$ cat src/rtl/core_pkg.sv
// Shared core definitions for the ID/EX stage: forward selects, ALU control
// width, the ID/EX control bundle and the update-action encoding.
package core_pkg;

    localparam int ALUCTRL_W = 4;

    localparam logic [1:0] FWD_REG = 2'b00;
    localparam logic [1:0] FWD_W   = 2'b01;
    localparam logic [1:0] FWD_M   = 2'b10;

    typedef struct packed {
        logic                 regwrite;
        logic                 memtoreg;
        logic                 memwrite;
        logic                 alusrc;
        logic [ALUCTRL_W-1:0] aluctrl;
    } idex_ctrl_t;

    localparam idex_ctrl_t IDEX_CTRL_BUBBLE = '0;

    // What the ID/EX register does on the coming edge (reset handled separately)
    typedef enum logic [1:0] {
        UPD_LOAD  = 2'b00,
        UPD_HOLD  = 2'b01,
        UPD_STALL = 2'b10,
        UPD_FLUSH = 2'b11
    } idex_upd_t;

    // An empty ID slot must never write state, so its control collapses to a bubble
    function automatic idex_ctrl_t gate_ctrl(input idex_ctrl_t c, input logic valid);
        return valid ? c : IDEX_CTRL_BUBBLE;
    endfunction

endpackage

$ cat src/rtl/idex_stage_fwd_mux3.sv
// XLEN-wide 3:1 forwarding select; the reserved encoding falls back to the
// register value.
module fwd_mux3
    import core_pkg::*;
#(
    parameter int W = 32
) (
    input  logic [1:0]   sel,
    input  logic [W-1:0] regval,
    input  logic [W-1:0] mval,
    input  logic [W-1:0] wval,
    output logic [W-1:0] y
);

    always_comb begin
        y = regval;
        case (sel)
            FWD_M:   y = mval;
            FWD_W:   y = wval;
            default: y = regval;
        endcase
    end

endmodule

$ cat src/rtl/idex_stage.sv
// ID/EX pipeline register of the RV32 core with EX-side operand forwarding.
// Optional perf counters (bubble_cnt, flush_cnt) when IDEX_PERF_CNT_EN is defined.
module idex_stage
    import core_pkg::*;
#(
    parameter int XLEN      = 32,
    parameter int RFIDX_W   = 5,
    parameter int ALUCTRL_W = core_pkg::ALUCTRL_W
) (
    input  logic                 clk,
    input  logic                 rst,
    input  logic                 writen,
    input  logic                 flushE,
    input  logic                 holdE,
    input  logic                 validD,
    input  logic [XLEN-1:0]      pcD,
    input  logic [XLEN-1:0]      rd1D,
    input  logic [XLEN-1:0]      rd2D,
    input  logic [XLEN-1:0]      immD,
    input  logic [RFIDX_W-1:0]   rs1D,
    input  logic [RFIDX_W-1:0]   rs2D,
    input  logic [RFIDX_W-1:0]   rdD,
    input  logic                 regwriteD,
    input  logic                 memtoregD,
    input  logic                 memwriteD,
    input  logic                 alusrcD,
    input  logic [ALUCTRL_W-1:0] aluctrlD,
    input  logic [1:0]           forwardA,
    input  logic [1:0]           forwardB,
    input  logic [XLEN-1:0]      aluresultM,
    input  logic [XLEN-1:0]      resultW,
    output logic                 validE,
    output logic [XLEN-1:0]      pcE,
    output logic [XLEN-1:0]      immE,
    output logic [RFIDX_W-1:0]   rs1E,
    output logic [RFIDX_W-1:0]   rs2E,
    output logic [RFIDX_W-1:0]   rdE,
    output logic                 regwriteE,
    output logic                 memtoregE,
    output logic                 memwriteE,
    output logic [ALUCTRL_W-1:0] aluctrlE,
    output logic [XLEN-1:0]      srcAE,
    output logic [XLEN-1:0]      srcBE,
    output logic [XLEN-1:0]      writedataE
`ifdef IDEX_PERF_CNT_EN
    ,
    output logic [31:0]          bubble_cnt,
    output logic [31:0]          flush_cnt
`endif
);

    idex_ctrl_t      ctrlD;
    idex_ctrl_t      ctrlE;
    idex_upd_t       upd;
    logic [XLEN-1:0] rd1E;
    logic [XLEN-1:0] rd2E;
    logic [XLEN-1:0] fwdA;
    logic [XLEN-1:0] fwdB;

    assign ctrlD = '{regwrite: regwriteD,
                     memtoreg: memtoregD,
                     memwrite: memwriteD,
                     alusrc:   alusrcD,
                     aluctrl:  aluctrlD};

    // Flush beats hold so a killed instruction never lingers; hold beats a
    // stall because the hazard unit re-evaluates once EX is free again.
    always_comb begin
        upd = UPD_LOAD;
        if (flushE)
            upd = UPD_FLUSH;
        else if (holdE)
            upd = UPD_HOLD;
        else if (!writen)
            upd = UPD_STALL;
    end

    // Bubbles zero rdE (never forwarded) and memtoregE (ends the load-use condition).
    always_ff @(posedge clk) begin
        if (rst || upd == UPD_FLUSH || upd == UPD_STALL) begin
            validE <= 1'b0;
            ctrlE  <= IDEX_CTRL_BUBBLE;
            pcE    <= '0;
            immE   <= '0;
            rd1E   <= '0;
            rd2E   <= '0;
            rs1E   <= '0;
            rs2E   <= '0;
            rdE    <= '0;
        end else if (upd == UPD_LOAD) begin
            validE <= validD;
            ctrlE  <= gate_ctrl(ctrlD, validD);
            pcE    <= pcD;
            immE   <= immD;
            rd1E   <= rd1D;
            rd2E   <= rd2D;
            rs1E   <= rs1D;
            rs2E   <= rs2D;
            rdE    <= validD ? rdD : '0;
        end
    end

    assign regwriteE = ctrlE.regwrite;
    assign memtoregE = ctrlE.memtoreg;
    assign memwriteE = ctrlE.memwrite;
    assign aluctrlE  = ctrlE.aluctrl;

    fwd_mux3 #(.W(XLEN)) u_fwd_a (
        .sel    (forwardA),
        .regval (rd1E),
        .mval   (aluresultM),
        .wval   (resultW),
        .y      (fwdA)
    );

    fwd_mux3 #(.W(XLEN)) u_fwd_b (
        .sel    (forwardB),
        .regval (rd2E),
        .mval   (aluresultM),
        .wval   (resultW),
        .y      (fwdB)
    );

    assign srcAE      = fwdA;
    assign writedataE = fwdB;
    assign srcBE      = ctrlE.alusrc ? immE : fwdB;

`ifdef IDEX_PERF_CNT_EN
    // Only stalls that actually insert a bubble count; a stall masked by hold does not.
    always_ff @(posedge clk) begin
        if (rst) begin
            bubble_cnt <= '0;
            flush_cnt  <= '0;
        end else begin
            if (upd == UPD_STALL)
                bubble_cnt <= bubble_cnt + 32'd1;
            if (flushE)
                flush_cnt <= flush_cnt + 32'd1;
        end
    end
`endif

endmodule
$ cat config.mk
export PLATFORM = ihp-sg13g2
export DESIGN_NAME = idex_stage
export DESIGN_NICKNAME = d
export VERILOG_FILES = /design/src/rtl/core_pkg.sv /design/src/rtl/idex_stage_fwd_mux3.sv /design/src/rtl/idex_stage.sv
export SDC_FILE = /design/constraint.sdc
export NUM_CORES = 1
export LEC_CHECK = 0
export BUFFER_PORTS_ARGS = -buffer_cell sg13g2_buf_2
export CORE_ASPECT_RATIO = 1.5
export CORE_MARGIN = 20
export CORE_UTILIZATION = 51
export CTS_BUF_LIST = sg13g2_buf_4 sg13g2_buf_8
export CTS_CLUSTER_DIAMETER = 120
export DETAILED_ROUTE_END_ITERATION = 16
export HOLD_SLACK_MARGIN = 0.06
export PLACE_DENSITY = 0.93
export SETUP_SLACK_MARGIN = 0.1
export SLEW_MARGIN = 20
export SYNTH_ARGS = -nofsm -noshare
export SYNTH_HDL_FRONTEND = slang
export SYNTH_SLANG_ARGS = --single-unit
$ cat constraint.sdc
create_clock -name clk -period 0.99 [get_ports clk]
set_input_delay 0.099 -clock clk [delete_from_list [all_inputs] [get_ports clk]]
set_output_delay 0.099 -clock clk [all_outputs]
set_load 0.03 [all_outputs]
$ cat ihp-sg13g2_excerpts/config.mk
# Some lines of ihp-sg13g2/config.mk
# The design's config.mk overrides what is set with ?=.
export DONT_USE_CELLS += \
sg13g2_lgcp_1 \
sg13g2_sighold \
sg13g2_slgcp_1 \
sg13g2_dfrbp_2
export IO_PLACER_V ?= Metal2
export IO_PLACER_H ?= Metal3
export MIN_ROUTING_LAYER    ?= Metal2
export MAX_ROUTING_LAYER    ?= Metal5
$ cat ihp-sg13g2_excerpts/tech.lef
# Some lines of ihp-sg13g2/lef/sg13g2_tech.lef
LAYER Metal2
  TYPE ROUTING ;
  DIRECTION VERTICAL ;
  PITCH 0.48 ;
  WIDTH 0.20 ;
END Metal2
LAYER Metal3
  TYPE ROUTING ;
  DIRECTION HORIZONTAL ;
  PITCH 0.42 ;
  WIDTH 0.20 ;
END Metal3
LAYER Metal4
  TYPE ROUTING ;
  DIRECTION VERTICAL ;
  PITCH 0.48 ;
  WIDTH 0.20 ;
END Metal4
LAYER Metal5
  TYPE ROUTING ;
  DIRECTION HORIZONTAL ;
  PITCH 0.42 ;
  WIDTH 0.20 ;
END Metal5
# Some lines of ihp-sg13g2/lef/sg13g2_stdcell.lef
SITE CoreSite
  CLASS CORE ;
  SIZE 0.48 BY 3.78 ;
END CoreSite
$ cat ihp-sg13g2_excerpts/setRC.tcl
# Some lines of ihp-sg13g2/setRC.tcl
# kohm/um and pF/um, for estimates until the routed wires are extracted.
set_layer_rc -layer Metal2 -resistance 2.53519E-03 -capacitance 1.69121E-04
set_layer_rc -layer Metal3 -resistance 1.54329E-03 -capacitance 1.82832E-04
set_layer_rc -layer Metal4 -resistance 6.31424E-04 -capacitance 1.66454E-04
set_layer_rc -layer Metal5 -resistance 6.84051E-04 -capacitance 8.57431E-05
set_wire_rc -signal -resistance 2.07259E-03 -capacitance 1.73072E-04
set_wire_rc -clock -resistance 2.48603E-03 -capacitance 1.44812E-04
$ cat ihp-sg13g2_excerpts/cells.lib
/* Parts of the Liberty data used for synthesis and timing (excerpt, values as in the source).
   Cells: for some kinds of gate, the type with the most instances after synthesis. Some cells of
   the worst setup path after synthesis are included. Delay tables are given for some arcs of that
   path. The other tables are samples, cut to their first index points. Other cells, attributes and
   tables are omitted. */
/* ihp-sg13g2/lib/sg13g2_stdcell_typ_1p20V_25C.lib */
library (sg13g2_stdcell_typ_1p20V_25C) {
  delay_model : table_lookup;
  capacitive_load_unit (1,pf);
  leakage_power_unit : "1pW";
  time_unit : "1ns";
  voltage_unit : "1V";
  input_threshold_pct_fall : 50;
  input_threshold_pct_rise : 50;
  nom_temperature : 25;
  nom_voltage : 1.2;
  output_threshold_pct_fall : 50;
  output_threshold_pct_rise : 50;
  slew_lower_threshold_pct_fall : 20;
  slew_lower_threshold_pct_rise : 20;
  slew_upper_threshold_pct_fall : 80;
  slew_upper_threshold_pct_rise : 80;
  operating_conditions (sg13g2_stdcell_typ_1p20V_25C) {
    process : 1;
    temperature : 25;
    voltage : 1.2;
  }
  power_lut_template (POWER_7x7ds1) {
    variable_1 : input_transition_time;
    variable_2 : total_output_net_capacitance;
  }
  lu_table_template (TIMING_DELAY_7x7ds1) {
    variable_1 : input_net_transition;
    variable_2 : total_output_net_capacitance;
  }
  power_lut_template (passive_POWER_7x1ds1) {
    variable_1 : input_transition_time;
  }
  cell (sg13g2_a221oi_1) {
    area : 14.5152;
    cell_leakage_power : 157.856;
    pin (Y) {
      direction : "output";
      function : "!((A1*A2)+(B1*B2)+C1)";
      internal_power () {
        related_pin : "C1";
        rise_power (POWER_7x7ds1) {
          index_1 ("0.0186, 0.0966");
          index_2 ("0.001, 0.0234");
          values ( \
            "0.00379407, 0.00411218", \
            "0.0036482, 0.00386888" \
          );
        }
      }
    }
    pin (A1) {
      direction : "input";
      capacitance : 0.00296655;
      rise_capacitance : 0.00294125;
      fall_capacitance : 0.00299185;
    }
    pin (A2) {
      direction : "input";
      capacitance : 0.00300247;
      rise_capacitance : 0.00305076;
      fall_capacitance : 0.00295419;
    }
    pin (B1) {
      direction : "input";
      capacitance : 0.00292453;
      rise_capacitance : 0.00291621;
      fall_capacitance : 0.00293285;
    }
    pin (B2) {
      direction : "input";
      capacitance : 0.00302059;
      rise_capacitance : 0.00308525;
      fall_capacitance : 0.00295594;
    }
    pin (C1) {
      direction : "input";
      capacitance : 0.0028559;
      rise_capacitance : 0.00293337;
      fall_capacitance : 0.00277843;
    }
  }
  cell (sg13g2_buf_4) {
    area : 14.5152;
    pin (X) {
      direction : "output";
      function : "A";
      timing () {
        related_pin : "A";
        timing_sense : positive_unate;
        timing_type : combinational;
        cell_fall (TIMING_DELAY_7x7ds1) {
          index_1 ("0.0186, 0.0966, 0.174, 0.3294, 0.6408, 1.263, 2.5074");
          index_2 ("0.001, 0.0936, 0.156, 0.2592, 0.432, 0.72, 1.2");
          values ( \
            "0.0624446, 0.126646, 0.162059, 0.219971, 0.3164, 0.47678, 0.744084", \
            "0.0998451, 0.165055, 0.200625, 0.258456, 0.354944, 0.515315, 0.782426", \
            "0.124525, 0.191821, 0.227359, 0.285247, 0.381483, 0.541902, 0.809068", \
            "0.159644, 0.231784, 0.267445, 0.325087, 0.421314, 0.581694, 0.848629", \
            "0.206049, 0.287523, 0.324136, 0.381138, 0.476863, 0.636349, 0.903047", \
            "0.260422, 0.356317, 0.393672, 0.451581, 0.546171, 0.704788, 0.970741", \
            "0.316414, 0.433542, 0.476436, 0.536923, 0.632485, 0.792146, 1.05667" \
          );
        }
      }
    }
    pin (A) {
      direction : "input";
      capacitance : 0.00370215;
      rise_capacitance : 0.0038592;
      fall_capacitance : 0.00354511;
    }
  }
  cell (sg13g2_dfrbpq_1) {
    area : 48.9888;
    cell_leakage_power : 510.516;
    pin (Q) {
      direction : "output";
      function : "IQ";
    }
    pin (CLK) {
      direction : "input";
      capacitance : 0.00276968;
      rise_capacitance : 0.00296935;
      fall_capacitance : 0.00253673;
      internal_power () {
        rise_power (passive_POWER_7x1ds1) {
          index_1 ("0.0186, 0.0966");
          values ( \
            "0.0110468, 0.0106605" \
          );
        }
      }
    }
    pin (D) {
      direction : "input";
      capacitance : 0.00141962;
      rise_capacitance : 0.00140953;
      fall_capacitance : 0.00142972;
    }
    pin (RESET_B) {
      direction : "input";
      capacitance : 0.00508666;
      rise_capacitance : 0.00509659;
      fall_capacitance : 0.00507838;
    }
    ff (IQ,IQN) {
      clear : "RESET_B'";
      clocked_on : "CLK";
      next_state : "D";
    }
  }
  cell (sg13g2_inv_1) {
    area : 5.4432;
    cell_leakage_power : 63.0032;
    pin (Y) {
      direction : "output";
      function : "!(A)";
    }
    pin (A) {
      direction : "input";
      capacitance : 0.00286745;
      rise_capacitance : 0.0029192;
      fall_capacitance : 0.00281571;
    }
  }
  cell (sg13g2_or2_1) {
    area : 9.072;
    pin (X) {
      direction : "output";
      function : "(A+B)";
      timing () {
        related_pin : "A";
        timing_sense : positive_unate;
        timing_type : combinational;
        cell_fall (TIMING_DELAY_7x7ds1) {
          index_1 ("0.0186, 0.0966, 0.174, 0.3294, 0.6408, 1.263, 2.5074");
          index_2 ("0.001, 0.0234, 0.039, 0.0648, 0.108, 0.18, 0.3");
          values ( \
            "0.0927283, 0.157376, 0.193404, 0.251186, 0.347438, 0.507274, 0.773598", \
            "0.122088, 0.187558, 0.223618, 0.281505, 0.377676, 0.537585, 0.803749", \
            "0.142595, 0.209748, 0.246085, 0.304107, 0.400403, 0.56034, 0.826462", \
            "0.172335, 0.242905, 0.279786, 0.338107, 0.434607, 0.594686, 0.861024", \
            "0.213307, 0.291009, 0.328787, 0.387454, 0.484162, 0.64445, 0.910705", \
            "0.26711, 0.357022, 0.396859, 0.456482, 0.553222, 0.713341, 0.979829", \
            "0.336375, 0.446058, 0.490839, 0.553883, 0.653295, 0.813734, 1.08136" \
          );
        }
      }
    }
    pin (A) {
      direction : "input";
      capacitance : 0.00246875;
      rise_capacitance : 0.0024593;
      fall_capacitance : 0.00247819;
    }
    pin (B) {
      direction : "input";
      capacitance : 0.00229712;
      rise_capacitance : 0.00234896;
      fall_capacitance : 0.00224527;
    }
  }
}
# Cells and area after synthesis, for the excerpt's cell types
synth_cells_by_type:
  columns: ["lib_cell", "n", "total_area_um2"]
  rows:
  - ["inv_1", 353, 1921.4]
  - ["dfrbpq_1", 152, 7446.3]
  - ["a221oi_1", 151, 2191.8]
  - ["buf_4", 14, 203.2]
  - ["or2_1", 1, 9.1]
  - ["other types (16)", 360, 3657.2]
  - ["total", 1031, 15429.1]

# Cell delays on the worst setup path before layout
# Ideal clock, no wire load.
synth_launch:
  kind: "input to output"
  input_arrival_ns: 0.0990
synth_arcs:
  columns: ["lib_cell", "pins", "edges", "in_slew_ns", "load_pF", "arc_delay_ns"]
  rows:
  - ["nor2b_1", "B_N to Y", "fall to fall", 0.0000, 0.0026, 0.0547]
  - ["buf_2", "A to X", "fall to fall", 0.0220, 0.0163, 0.0832]
  - ["or2_1", "A to X", "fall to fall", 0.0380, 0.0036, 0.1074]
  - ["buf_4", "A to X", "fall to fall", 0.0299, 0.0316, 0.0891]
  - ["buf_8", "A to X", "fall to fall", 0.0389, 0.0315, 0.0835]
  - ["o21ai_1", "A2 to Y", "fall to rise", 0.0280, 0.0300, 0.2661]
synth_capture:
  arrival_time_ns: 0.7830
  required_time_ns: 0.8910
  slack_ns: 0.1080

==> impl_metrics.tcl <==
set metrics [dict create \
    final_util 0.927 \
    ios 408 \
    yosysSeqAreaShare 0.483 \
    worstSetupPathType "flip-flop to primary output" \
    pwr-share-clk 0.316 \
    dp_hpwl_um 40600 \
    dp_cells 1651 \
    grt_pass1_wl_um 104000 \
    cts_tree "done" \
    cts-root-buf "buf_8" \
    finalCritPeriodShare 1.20 \
    synth_area_mm2 0.0154 \
    crit_arrival_ns 1.09 \
    dr.pass1.iters 8 \
    worst_slew_pin_slew_ns 0.305 \
    drtAntennaViolNets 0 \
    drtIter0Drc 2099 \
    rsz0062_at_grt "yes" \
    instances_no_fill 1894 \
    reg2reg_setup_slack_ns 0.17 \
    p_leak_nw 524 \
    regToRegStartpoint "pcE[10]$_SDFFE_PP0P_" \
    skew_ns 0 \
    required_ns 0.89 \
    h-tree-depth 5 \
    antennaDiodeCount 0 \
    slowest_delay_ns 0.23 \
    portBuffers 407 \
    status "finished with violations" \
    gp_congestion 0.627 \
    failed_checks "max-fanout violations, negative setup slack" \
    post-place-ws_ns -0.143 \
    swShare 0.246 \
    slowest_stage "dfrbpq_2" \
    routed_wl_um 80600 \
    antenna_found_initial 0 \
    p_switching_mw 4.69 \
    first_global_vias 12000 \
    drc 0 \
    layout.cells.most_common_list "360 x buf_2, 339 x inv_1, 157 x buf_8" \
    synth_area_per_cell_um2 15.0 \
    drv_fanout 1 \
    via_count 13300 \
    vdd_drop_max_mv 11.0 \
    cp-startpoint "ctrlE[4]$_SDFFE_PP0P_" \
    synth_cells 1031 \
    grt_use_total 0.208 \
    hp-start "validD" \
    crit_end "srcBE[21]" \
    hold_violations 0 \
    final_common_cell "buf_2" \
    synthToLayoutAreaGrowth_pct 76.9 \
    p_int_mw 14.4 \
    maxCapViolations 0 \
    slew_headroom 0.879 \
    crit_path_start_kind "flip-flop" \
    die_y_um 253 \
    cts_buffer_depth 3 \
    final_max_slew_viol_count 0 \
    crit_path_frequent_cell "buf_4" \
    finalSetupViolCount 58 \
    crit_path_max_fanout 8 \
    taps 0 \
    synth_seq_cells 152 \
    coreArea_mm2 0.0294 \
    worstHoldPathType "input pin to flip-flop" \
    comb_power_share 0.228 \
    fin_ws_ns -0.198 \
    fillerInstances 523 \
    cts_made_buffers 49 \
    period_needed_ns 1.19 \
    nets 2113 \
    die_w_um 182 \
    start_util 0.524 \
    max_freq_mhz 842 \
    clkTransAtPathRegs_ns 0.03 \
    grt_max_degree 17 \
    worstPathCellList "inv_4 > buf_4 > nor2_1 > a21o_1 > buf_4" \
    wl_per_cell_um 42.5 \
    p_per_area_mw_per_mm2 698 \
    yosys_warnings 1 \
    viasPerCell 7.03 \
    rows 55 \
    clock_latency_ns 0.30 \
    cp-end-kind "primary output" \
    r2r_cells 2 \
    synth.distinct_cells 21 \
    r2r-end "pcE[10]$_SDFFE_PP0P_" \
    drive_above_1_share 0.354 \
    clkSinkCount 152 \
    fp.dieArea_mm2 0.0461 \
    gr-total-overflow 0 \
    share_seq_of_total_power 0.456 \
]
stage by stage:
step	area, µm²	hold slack [ns]	power (mW)	TNS, ns
2_1_floorplan	16500	0.209	10.2	0
3_3_place_gp	20800	0.272	11.3	-2.70
3_5_place_dp	20800	0.279	11.4	-4.42
4_1_cts	26500	0.0905	18.0	-4.46
5_1_grt	27300	0.127	19.3	-8.21
6_report	27300	0.143	19.1	-4.96
metal layers:
metal   up-vias  share of wire  global-route usage  wire [µm]
Metal1     5084              -                   -          -
Metal2     6282           0.42               0.528      33600
Metal5        -         0.0035                   0        286
Metal4       83           0.23               0.101      18500
Metal3     1864           0.35               0.248      28200
logic make-up (layout without fill, tap and decap cells):
group                  Yosys count  in the layout  synth area share
XOR/XNOR                         1              1          0.000941
AND/OR/NAND/NOR                119            119            0.0608
AO/OA/AOI/OAI                  313            313             0.252
other                            1            152          0.000470
flip-flops                     152            152             0.483
buffers and inverters          445           1157             0.203
synthesized netlist by cell type, drive strengths merged:
cell type,instances,area [µm²]
inv,355,1940
dfrbpq,152,7450
a221oi,151,2190
buf,90,1200
a22oi,64,694
nand2,47,341
a21oi,33,299
nor2,33,240
o21ai,33,299
a21o,32,406
and2,32,290
nor2b,4,36.3
and3,1,12.7
nand3,1,9.07
or2,1,9.07
tiehi,1,7.26
xnor2,1,14.5
worst max-delay path: cells and delay by family, from the launching register on:
| family | cells | cell delay, ns |
|---|---|---|
| flip-flops | 1 | 0.23 |
| buffers and inverters | 3 | 0.31 |
| AND/OR/NAND/NOR | 1 | 0.12 |
| AO/OA/AOI/OAI | 1 | 0.13 |
sequential cells by signal, summed over array words and instances, names as in the netlist, 4 cells and up:
register / flops
aluctrlE: 4
rs1E: 5
pcE: 32
rdE: 5
rd1E: 32
rd2E: 32
rs2E: 5
immE: 32
repair_timing:
action	in CTS	in global routing
endpoints found under the setup margin	96	97
setup buffers	18	14
pin swaps	35	41
hold buffers	154	1
hold endpoints to repair	152	1
resized for setup	231	109
layout make-up:
type,instances,area (µm²),share of cell area
tie cells,152,1100,0.0404
clock buffers,49,1160,0.0423
repair buffers,745,10400,0.381
multi-input cells,433,5150,0.189
flip-flops and latches,152,7450,0.273
inverters,355,1980,0.0725
clock inverters,8,43.5,0.00160
power by group through the flow:
| stage | combinational (mW) | sequential [mW] | clock (mW) |
|---|---|---|---|
| floorplan | 1.38 | 8.84 | 0 |
| global placement | 2.57 | 8.73 | 0 |
| detailed placement | 2.63 | 8.73 | 0 |
| CTS | 3.66 | 8.67 | 5.70 |
| global route | 4.45 | 8.71 | 6.18 |
| finish | 4.34 | 8.70 | 6.02 |
worst min-delay path by stage:
| stage | endpoint | slack (ns) | depth (start not counted) |
|---|---|---|---|
| CTS | regwriteE$_SDFFE_PP0P_ | 0.09 | 4 |
| finish | aluctrlE[3]$_SDFFE_PP0P_ | 0.14 | 4 |
| detailed placement | immE[13]$_SDFFE_PP0P_ | 0.28 | 3 |
| global route | aluctrlE[3]$_SDFFE_PP0P_ | 0.13 | 4 |
| global placement | rs1E[0]$_SDFFE_PP0P_ | 0.27 | 3 |
| floorplan | immE[0]$_SDFFE_PP0P_ | 0.21 | 2 |
Power figures use the tool's default switching activity.
